--- config.mk ---
export PLATFORM = ihp-sg13g2
export DESIGN_NAME = add64_result_buf
export DESIGN_NICKNAME = d
export VERILOG_FILES = /design/src/rtl/add64_result_buf_pkg.sv /design/src/rtl/add64_flags.sv /design/src/rtl/add64_result_buf.sv
export SDC_FILE = /design/constraint.sdc
export NUM_CORES = 1
export LEC_CHECK = 0
export BUFFER_PORTS_ARGS = -buffer_cell sg13g2_buf_2
export CAP_MARGIN = 10
export CORE_ASPECT_RATIO = 0.5
export CORE_MARGIN = 24
export CORE_UTILIZATION = 40
export CTS_CLUSTER_DIAMETER = 40
export DETAILED_ROUTE_END_ITERATION = 10
export GPL_ROUTABILITY_DRIVEN = 0
export HOLD_SLACK_MARGIN = 0.05
export PLACE_DENSITY = 0.63
export SLEW_MARGIN = 20
export SYNTH_ARGS = -nofsm -noshare
export SYNTH_HDL_FRONTEND = slang
export SYNTH_HIERARCHICAL = 1
export SYNTH_SLANG_ARGS = --single-unit
--- constraint.sdc ---
create_clock -name clk -period 1.95 [get_ports clk]
set_input_delay 0.195 -clock clk [delete_from_list [all_inputs] [get_ports clk]]
set_output_delay 0.195 -clock clk [all_outputs]
set_load 0.005 [all_outputs]
--- src/rtl/add64_result_buf_pkg.sv ---
// Shared constants and occupancy-state encoding for the adder result buffer.
// Latency: n/a (declarations only).
// Backpressure: n/a.
package add64_result_buf_pkg;

  localparam int N_DEFAULT = 64;
  localparam int BUF_DEPTH = 2;

  typedef enum logic [1:0] {
    EMPTY = 2'b00,
    ONE   = 2'b01,
    FULL  = 2'b10
  } occ_state_e;

endpackage

--- src/rtl/add64_flags.sv ---
// Derives carry-out, signed overflow and zero flags from a carry-select adder result.
// Latency: purely combinational, zero cycles.
// Backpressure: none; the caller decides when the flags are captured.
module add64_flags
  import add64_result_buf_pkg::*;
#(
  parameter int N = N_DEFAULT
) (
  input  logic [N-1:0] i_s,
  input  logic         i_gen,
  input  logic         i_prop,
  input  logic         i_cin,
  input  logic         i_a_msb,
  input  logic         i_b_msb,
  output logic         o_cout,
  output logic         o_ovf,
  output logic         o_zero
);

  // Block carry resolves from generate/propagate and the applied carry-in.
  assign o_cout = i_gen | (i_prop & i_cin);

  // Overflow: operands share a sign but the sum's sign differs from it.
  assign o_ovf  = (i_a_msb == i_b_msb) && (i_s[N-1] != i_a_msb);

  assign o_zero = (i_s == '0);

endmodule

--- src/rtl/add64_result_buf.sv ---
// Two-entry FIFO that captures adder sums plus derived flags for a downstream consumer.
// Latency: one cycle from accept to out_valid when empty; one result per cycle when streaming.
// Backpressure: in_ready drops when both entries are held; it is registered, independent of out_ready.
module add64_result_buf
  import add64_result_buf_pkg::*;
#(
  parameter int N     = N_DEFAULT,
  parameter int DEPTH = BUF_DEPTH
) (
  input  logic         clk,
  input  logic         rst_n,
  input  logic         in_valid,
  output logic         in_ready,
  input  logic [N-1:0] in_s,
  input  logic         in_gen,
  input  logic         in_prop,
  input  logic         in_cin,
  input  logic         in_a_msb,
  input  logic         in_b_msb,
  output logic         out_valid,
  input  logic         out_ready,
  output logic [N-1:0] out_s,
  output logic         out_cout,
  output logic         out_ovf,
  output logic         out_zero
);

  // The head/tail register pair below is hard-wired for two entries.
  if (DEPTH != BUF_DEPTH) begin : g_depth_chk
    $error("add64_result_buf supports DEPTH == 2 only");
  end

  occ_state_e   r_state;
  occ_state_e   w_state_nxt;
  logic         r_not_full;
  logic         r_out_valid;

  logic [N-1:0] r_head_s;
  logic         r_head_cout;
  logic         r_head_ovf;
  logic         r_head_zero;
  logic [N-1:0] r_tail_s;
  logic         r_tail_cout;
  logic         r_tail_ovf;
  logic         r_tail_zero;

  logic         w_acc;
  logic         w_rel;
  logic         w_head_ld_new;
  logic         w_head_ld_tail;
  logic         w_tail_ld;
  logic         w_cout;
  logic         w_ovf;
  logic         w_zero;

  add64_flags #(.N(N)) u_flags (
    .i_s     (in_s),
    .i_gen   (in_gen),
    .i_prop  (in_prop),
    .i_cin   (in_cin),
    .i_a_msb (in_a_msb),
    .i_b_msb (in_b_msb),
    .o_cout  (w_cout),
    .o_ovf   (w_ovf),
    .o_zero  (w_zero)
  );

  // r_not_full is a register; gating with rst_n holds in_ready low while reset
  // is asserted yet lets it read 1 on the very first edge after release.
  assign in_ready  = r_not_full & rst_n;
  assign out_valid = r_out_valid;

  // Handshakes use the registered flags only, so nothing loops back to out_ready.
  assign w_acc = in_valid & r_not_full;
  assign w_rel = r_out_valid & out_ready;

  // Occupancy next state and which entry registers load this cycle.
  always_comb begin
    w_state_nxt    = r_state;
    w_head_ld_new  = 1'b0;
    w_head_ld_tail = 1'b0;
    w_tail_ld      = 1'b0;
    case (r_state)
      EMPTY: begin
        if (w_acc) begin
          w_state_nxt   = ONE;
          w_head_ld_new = 1'b1;
        end
      end
      ONE: begin
        if (w_acc && w_rel) begin
          w_head_ld_new = 1'b1;
        end else if (w_acc) begin
          w_tail_ld   = 1'b1;
          w_state_nxt = FULL;
        end else if (w_rel) begin
          w_state_nxt = EMPTY;
        end
      end
      FULL: begin
        if (w_rel) begin
          w_head_ld_tail = 1'b1;
          w_state_nxt    = ONE;
        end
      end
      default: w_state_nxt = EMPTY;
    endcase
  end

  // State plus the handshake flags precomputed from the next state.
  always_ff @(posedge clk or negedge rst_n) begin
    if (!rst_n) begin
      r_state     <= EMPTY;
      r_not_full  <= 1'b1;
      r_out_valid <= 1'b0;
    end else begin
      r_state     <= w_state_nxt;
      r_not_full  <= (w_state_nxt != FULL);
      r_out_valid <= (w_state_nxt != EMPTY);
    end
  end

  // Head entry: loads a new result directly or promotes the tail.
  always_ff @(posedge clk or negedge rst_n) begin
    if (!rst_n) begin
      r_head_s    <= '0;
      r_head_cout <= 1'b0;
      r_head_ovf  <= 1'b0;
      r_head_zero <= 1'b0;
    end else if (w_head_ld_new) begin
      r_head_s    <= in_s;
      r_head_cout <= w_cout;
      r_head_ovf  <= w_ovf;
      r_head_zero <= w_zero;
    end else if (w_head_ld_tail) begin
      r_head_s    <= r_tail_s;
      r_head_cout <= r_tail_cout;
      r_head_ovf  <= r_tail_ovf;
      r_head_zero <= r_tail_zero;
    end
  end

  // Tail entry: holds the second result while the head is stalled.
  always_ff @(posedge clk or negedge rst_n) begin
    if (!rst_n) begin
      r_tail_s    <= '0;
      r_tail_cout <= 1'b0;
      r_tail_ovf  <= 1'b0;
      r_tail_zero <= 1'b0;
    end else if (w_tail_ld) begin
      r_tail_s    <= in_s;
      r_tail_cout <= w_cout;
      r_tail_ovf  <= w_ovf;
      r_tail_zero <= w_zero;
    end
  end

  assign out_s    = r_head_s;
  assign out_cout = r_head_cout;
  assign out_ovf  = r_head_ovf;
  assign out_zero = r_head_zero;

endmodule

==> run metrics, run 1 <==
Synth Cell Area=11740 um2; Max Buffers Root-to-Sink=3; Tap Count=0; commonest non-fill, non-tap cell in the layout=mux2_1; Max Cap Violations=0; pins over their fanout limit=1; Detail Route Antenna Nets=0; share of cells above drive strength 1=30.64%; Clk pwr share=26.9%; total CTS buffers=49; initial cell density of the core=41.42%; Clk Tree Root Cell=buf_8; post-CTS setup buffers=0; TritonCTS clock tree=done; Port Buf Inserts=141; Peak VDD IR=12.70 mV; GRT Total Usage=6.494%; final wirelength=24.36 mm; WL per Instance=34.55 um; reg2reg start=r_state[1]; area share of the largest cell type after synthesis=57.58%; latest clock arrival within the worst-skew pair=0.36 ns; Metal4 routed WL=146 um; reg2reg end=out_s[42]; worst min-delay path class=primary input to flop; synthesized flop and latch total=138; total internal power=10.28 mW; min Tclk post-route=1.444 ns; # nets final=770; row count=31; syn avg cell area=28.99 um2; RSZ-0062 raised after global routing=no; R2R cell count=6; final instance area=15280 um2; chip width=290.3 um; crit-path max FO=8; I/O pin count=142; hold endpoint=r_tail_s[25]; via density per instance=5.960; htree depth=5; Core Util, Final=53.92%; DRT Metal2 WL=14.38 mm; dominant cell type by area after synthesis=dfrbpq_1; status=finished, violations left; Critical Path Sink Type=flop; max-slew violations=0; HP Start=in_s[25]; Worst EP required=2.18 ns; FMAX=692.6 MHz; initial antenna violation count=0; fin crit share=74.04%; core area=28350 um2; global route overflow=0; setup TNS=0 ns; global-route wire length before repair=36.32 mm; synth unique cells=18; Place WS=0.4618 ns; CP Class=flop to flop; Area growth syn-to-layout=30.18%; dpl cell area=12730 um2; Metal3 wire length=9.825 mm; setup skew after layout=0.005331 ns; # diodes=0; actual slew at the worst max-slew pin=0.3068 ns; hpwl dp=18.34 mm; pin count of the biggest net entering global routing=17; Mapped Cells=405; Crit. Startpoint=r_state[1]; Cell Pwr Density=842.5 nW/um2; vias in the first global route=4775; reg2reg setup slack=0.51 ns; Critical Path AT=1.67 ns; Reg clk slew, reported paths=0.03 ns; Sequential Power Share=49.0%; Lkg Pwr=969.2 nW; die height=169.1 um; first-pass iteration count of the detailed router=4; Final Hold Vio Count=0; # clock sinks=138; switching share of power=20.14%; initial DRC count=147; Fin Hold WS=0.06754 ns; Vias=4202; Syn Nets=478; YS warnings=4; Hold Path Cell Cnt=2; most frequent cells in the layout=mux2_1, buf_2, dfrbpq_1; Setup crit start kind=flop; Rel. slew slack=87.76%; failing checks=fanout limit; die area=49100 um2; Post-route DRC=0; Setup-failing EPs final=0; Logic pwr share=24.1%; final setup margin=0.5062 ns; Sw Pwr=2.593 mW; top cells by area, synth=dfrbpq_1, mux2_1, buf_16; post-synthesis sequential area ratio=57.58%
## metal layers
layer / up-vias / part of all wire [%] / GRT usage (%)
Metal5: - / 0 / 0
Metal4: 0 / 0.60 / 0
Metal3: 32 / 40 / 9.508
Metal2: 1971 / 59 / 17.38
Metal1: 2199 / - / -
## worst max-delay path by stage
stage / endpoint / slack (ns) / cells after the start
detailed placement: out_s[4] / 0.46 / 7
global route: out_s[8] / 0.39 / 6
finish: out_s[42] / 0.51 / 6
floorplan: out_s[10] / 0.96 / 7
CTS: out_s[4] / 0.50 / 6
global placement: out_s[14] / 0.52 / 7
## power by group through the flow
stage	combinational, mW	clock (mW)	sequential, mW
6_report	3.11	3.46	6.31
5_1_grt	3.39	3.64	6.43
4_1_cts	3.15	3.48	6.33
3_5_place_dp	3.05	0	6.34
3_3_place_gp	3.02	0	6.35
2_1_floorplan	2.37	0	6.19
## area by class of cell
cell class	count	area (um2)
repair buffers	265	2754
flip-flops and latches	138	6760
fillers	1403	13060
clock inverters	10	54.43
multi-input cells	243	4211
clock buffers	49	1504
## worst max-delay path, cell delays in order, from the launching register on
cell	delay [ns]
dfrbpq_1	0.23
nand2b_2	0.10
nor2_2	0.21
buf_2	0.21
buf_2	0.19
mux2_1	0.22
mux2_1	0.15
## stage by stage
step | std cells | total power [mW]
after floorplan | 405 | 8.555
after global placement | 585 | 9.364
after detailed placement | 585 | 9.399
after CTS | 705 | 12.96
after global routing | 705 | 13.46
final | 705 | 12.88
## synthesized netlist by cell type, drive strengths merged
cell type	n
nand3b	1
nand2	4
a21o	1
nor4	17
buf	24
nand4	4
nand2b	4
o21ai	5
and2	2
dfrbpq	138
nor2b	1
nor2	2
mux2	202
## repair_timing
item | CTS | global route
hold buffers | 61 | 0
resized for setup | 0 | 0
endpoints found under the hold margin | 114 | 0
## state kept, by name, summed over array words and instances (netlist names)
name         flops
r_tail_s        64
out_ovf          1
out_zero         1
out_valid        1
r_state          2
out_s           64
r_tail_cout      1
out_cout         1
r_tail_zero      1
r_tail_ovf       1
r_not_full       1
## logic make-up after synthesis
group                  Yosys count  share of synthesized area (%)
AO/OA/AOI/OAI                    6                         0.4945
AND/OR/NAND/NOR                 35                          4.157
multiplexers                   202                          31.22
flip-flops                     138                          57.58
buffers and inverters           24                          6.552
(Power assumes the default switching activity.)
==> run 2: changes to the inputs <==
--- a/config.mk
+++ b/config.mk
@@ -14,7 +14,7 @@
 export DETAILED_ROUTE_END_ITERATION = 10
 export GPL_ROUTABILITY_DRIVEN = 0
 export HOLD_SLACK_MARGIN = 0.05
-export PLACE_DENSITY = 0.63
+export PLACE_DENSITY = 0.66
 export SLEW_MARGIN = 20
 export SYNTH_ARGS = -nofsm -noshare
 export SYNTH_HDL_FRONTEND = slang
==> constraint.sdc (replaced) <==
create_clock -name clk -period 1.3 [get_ports clk]
set_input_delay 0.13 -clock clk [delete_from_list [all_inputs] [get_ports clk]]
set_output_delay 0.13 -clock clk [all_outputs]
set_load 0.005 [all_outputs]
==> run 2 against run 1 <==
Net effect: the run still ends with fanout limit unresolved; critical path type is now primary input to flop; global-route usage rose by 0.14 points; die area unchanged; largest cell class unchanged; via count rose by 0.81%; combinational power grew 55%; non-clock buffer count up 9; clock skew increased by 0.0025 ns; clock power rose by 51%; core utilization grew 0.88 points; final area rose by 1.6%; hold slack better by 0.0033 ns; register-to-register slack worse by 0.38 ns.
==> run metrics, run 2 (synthesis gave the netlist of run 1 again) <==
commonest non-fill, non-tap cell in the layout=mux2_1; worst path cell trace=dlygate4sd3_1 -> buf_2 -> nor4_2 -> nand4_1 -> nor4_2 -> mux2_1; die area=49100 um2; WL per Instance=34.58 um; Vias=4236; GRT Total Usage=6.632%; TritonCTS clock tree=done; DRT Metal2 WL=14.69 mm; Clk Tree Root Cell=buf_8; actual slew at the worst max-slew pin=0.2919 ns; Hold Path Cell Cnt=3; core area=28350 um2; RSZ-0062 raised after global routing=no; # clock sinks=138; CP Class=primary input to flop; hpwl dp=18.53 mm; setup TNS=0 ns; Port Buf Inserts=141; # diodes=0; Crit-path slowest cell=dlygate4sd3_1; fin crit share=91.90%; I/O pin count=142; total CTS buffers=49; setup skew after layout=0.007817 ns; Post-route DRC=0; pin count of the biggest net entering global routing=17; post-CTS setup buffers=0; die height=169.1 um; Cell Pwr Density=1254 nW/um2; global-route Metal2 utilization=17.71%; CP dominant cell by count=nor4_2; initial cell density of the core=41.42%; Metal4 Use GR=0%; Area growth syn-to-layout=32.30%; initial antenna violation count=0; Final Hold Vio Count=0; crit-path max FO=3; global route overflow=0; Tap Count=0; vias in the first global route=4842; initial DRC count=202; first-pass iteration count of the detailed router=4; Lkg Pwr=957.5 nW; status=finished, violations left; Max Cap Violations=0; max-slew violations=0; failing checks=fanout limit; R2R cell count=6; most frequent cells in the layout=mux2_1, buf_2, dfrbpq_1; Setup-failing EPs final=0; Critical Path AT=1.43 ns; Metal4 routed WL=318 um; Worst EP required=1.54 ns; final wirelength=24.69 mm; min Tclk post-route=1.195 ns; FMAX=837.0 MHz; Metal3 Usage GRT=9.742%; reg2reg setup slack=0.13 ns; Filler cells=1403; via density per instance=5.933; register area=6760 um2; share of cells above drive strength 1=32.49%; worst min-delay path class=primary input to flop; Rel. slew slack=88.36%; # nets final=779; area of the multi-input gates=4211 um2; global routing's busiest layer=Metal2; Reg clk slew, reported paths=0.02 ns; Detail Route Antenna Nets=0; htree depth=5; latest clock arrival within the worst-skew pair=0.36 ns; Setup crit start kind=primary input; Max Buffers Root-to-Sink=3; global-route wire length before repair=37.02 mm; chip width=290.3 um; Metal3 wire length=9.683 mm; Core Util, Final=54.79%; row count=31; Peak VDD IR=13.86 mV; max incr delay on CP=0.38 ns; Critical Path Sink Type=flop; pins over their fanout limit=1
## run 2: where the power goes
| group | switching (mW) | internal (mW) |
|---|---|---|
| Combinational | 1.64 | 3.17 |
| Clock | 1.55 | 3.66 |
| Sequential | 0.745 | 8.71 |
| Total | 3.93 | 15.5 |
## run 2: path summary, 6_finish.rpt
path	from	to
max	in_s[43]	r_tail_zero
min in group asynchronous	rst_n	out_s[57]
min reg2reg	r_tail_s[17]	r_tail_s[17]
max reg2reg	out_valid	r_tail_zero
max in group asynchronous	rst_n	out_s[32]
min	in_b_msb	r_tail_ovf
## run 2: critical path, delay by kind of cell
| kind | cells | cell delay (ns) |
|---|---|---|
| buffers and inverters | 2 | 0.48 |
| multiplexers | 1 | 0.14 |
| AND/OR/NAND/NOR | 3 | 0.67 |
## run 2: final cells by class
cell class                 instances  area share (%)
sequential                       138           43.52
multi-input combinational        243           27.11
clock inverter                    10          0.3504
clock buffer                      49           9.683
timing repair buffer             274           19.33
## run 2: layer usage
layer	vias up	part of all wire, %
Metal3	46	39
Metal5	-	0
Metal1	2210	-
Metal2	1980	59
Metal4	0	1.3
## run 2: stage by stage
| stage | cell area [um2] | power (mW) | worst slack, ns | hold WS (ns) | instances |
|---|---|---|---|---|---|
| after floorplan | 11740 | 12.83 | 0.3097 | 0.2270 | 405 |
| after global placement | 12860 | 14.12 | 0.1168 | 0.3091 | 587 |
| after detailed placement | 12890 | 14.23 | -0.1655 | 0.3096 | 590 |
| after CTS | 15530 | 19.65 | 0.1173 | 0.05771 | 714 |
| after global routing | 15530 | 20.38 | 0.04573 | 0.07823 | 714 |
| final | 15530 | 19.48 | 0.1053 | 0.07081 | 714 |
## run 2: what timing repair did
item / in CTS / in global routing
hold endpoints to repair: 133 / 0
gates resized for setup: 4 / 0
endpoints found under the setup margin: 12 / 0
hold buffers: 66 / 0
==> run 3: changes to the inputs <==
--- a/config.mk
+++ b/config.mk
@@ -15,8 +15,10 @@
 export GPL_ROUTABILITY_DRIVEN = 0
 export HOLD_SLACK_MARGIN = 0.05
 export PLACE_DENSITY = 0.66
+export RECOVER_POWER = 100
 export SLEW_MARGIN = 20
 export SYNTH_ARGS = -nofsm -noshare
 export SYNTH_HDL_FRONTEND = slang
 export SYNTH_HIERARCHICAL = 1
 export SYNTH_SLANG_ARGS = --single-unit
+export TNS_END_PERCENT = 30
==> run 3 against run 2 <==
Net effect: the run still ends with fanout limit unresolved; clock skew barely moved; core utilization fell by 0.51 points; non-clock buffer count rose by 1; final cell count rose by 0.14%; sequential power barely moved; global-route usage barely moved.
==> run metrics, run 3 (synthesis gave the netlist of run 1 again) <==
status=finished, violations left; max incr delay on CP=0.36 ns; WL per Instance=34.46 um; Hold Path Cell Cnt=3; min Tclk post-route=1.218 ns; most frequent cells in the layout=mux2_1, dfrbpq_1, buf_1; # clock sinks=138; initial antenna violation count=0; Setup crit start kind=primary input; htree depth=5; vias in the first global route=4849; Max Buffers Root-to-Sink=3; # nets final=780; Setup-failing EPs final=0; Cell Pwr Density=1252 nW/um2; post-CTS setup buffers=0; I/O pin count=142; latest clock arrival within the worst-skew pair=0.36 ns; global-route Metal2 utilization=17.73%; pins over their fanout limit=1; global-route wire length before repair=37.07 mm; chip width=290.3 um; Worst EP required=1.54 ns; Metal3 Usage GRT=9.749%; CP bufs+invs=2; Reg clk slew, reported paths=0.02 ns; setup skew after layout=0.008099 ns; crit-path max FO=5; Metal4 Use GR=0%; via density per instance=6.020; # diodes=0; R2R cell count=6; Rel. slew slack=85.77%; Clk Tree Root Cell=buf_8; Critical Path Sink Type=flop; final wirelength=24.64 mm; fin crit share=93.69%; initial cell density of the core=41.42%; worst path cell trace=dlygate4sd3_1 -> buf_2 -> nor4_1 -> nand4_1 -> nor4_1 -> mux2_1; Max Cap Violations=0; Lkg Pwr=957.0 nW; actual slew at the worst max-slew pin=0.3567 ns; FMAX=821.1 MHz; Post-route DRC=0; dpl cell area=12890 um2; max-slew violations=0; failing checks=fanout limit; Core Util, Final=54.28%; CP dominant cell by count=nor4_1; global routing's busiest layer=Metal2; total CTS buffers=49; global route overflow=0; Detail Route Antenna Nets=0; initial DRC count=197; Crit-path slowest cell=dlygate4sd3_1; core area=28350 um2; Final Hold Vio Count=0; final instance area=15390 um2; die height=169.1 um; Port Buf Inserts=141; first-pass iteration count of the detailed router=4; Levels on crit path=6; Design Power=19.26 mW; GRT Total Usage=6.638%; TritonCTS clock tree=done; Tap Count=0; Place WS=-0.1655 ns; crit-path leading delay family=simple AND/OR/NAND/NOR gates; pin count of the biggest net entering global routing=17; worst min-delay path class=primary input to flop; Vias=4304; Area growth syn-to-layout=31.06%; CP Class=primary input to flop; row count=31; Peak VDD IR=13.06 mV; Critical Path AT=1.46 ns; share of cells above drive strength 1=21.40%; RSZ-0062 raised after global routing=no; hpwl dp=18.53 mm; commonest non-fill, non-tap cell in the layout=mux2_1; Fin Hold WS=0.06870 ns; die area=49100 um2; final setup margin=0.08209 ns
[run 3: cell types whose count changed in the layout (fill, tap and decap cells not counted)]
cell    previous run  this run
buf_1             42       121
nor4_1             7         8
buf_2            155        77
nor4_2            10         9
[run 3: power breakdown]
part,total [mW],internal (mW),switching [mW]
logic,4.60,2.97,1.63
clock network,5.21,3.66,1.54
registers,9.45,8.71,0.737
[run 3: worst paths after layout]
| path | slack (ns) | end | start |
|---|---|---|---|
| min in group asynchronous | 0.30 | out_s[58] | rst_n |
| max in group asynchronous | 0.61 | r_tail_s[17] | rst_n |
| hold / removal | 0.07 | r_tail_ovf | in_b_msb |
| setup / recovery | 0.08 | r_tail_zero | in_s[63] |
| hold reg to reg | 0.31 | r_tail_s[17] | r_tail_s[17] |
| setup reg to reg | 0.10 | r_tail_s[42] | out_valid |
[run 3: final cells by class]
cell class / instances / area (um2)
Clock buffer: 49 / 1504
Sequential cell: 138 / 6760
Multi-Input combinational cell: 243 / 4200
Clock inverter: 10 / 54.43
Timing Repair Buffer: 275 / 2869
Fill cell: 1442 / 12960
[run 3: through the flow]
step / cells / setup TNS, ns
after floorplan: 405 / 0
after global placement: 587 / 0
after detailed placement: 590 / -1.431
after CTS: 715 / 0
after global routing: 715 / 0
final: 715 / 0
[run 3: layer usage]
metal | wire (um) | vias up
Metal5 | 0 | -
Metal4 | 292 | 0
Metal3 | 9643 | 48
Metal2 | 14700 | 2043
Metal1 | - | 2213
[run 3: what timing repair did]
item                                    4_1_cts  5_1_grt
gates resized for setup                       5        0
hold buffers                                 66        0
endpoints found under the hold margin       133        0
endpoints found under the setup margin       12        0
[run 3: worst reg2reg max path: stages, from the launching register on]
cell and delay [ns]:
dfrbpq_1 0.19, nand2_1 0.11, nand2_2 0.09, nand2b_2 0.16
buf_8 0.12, buf_1 0.21, mux2_1 0.21
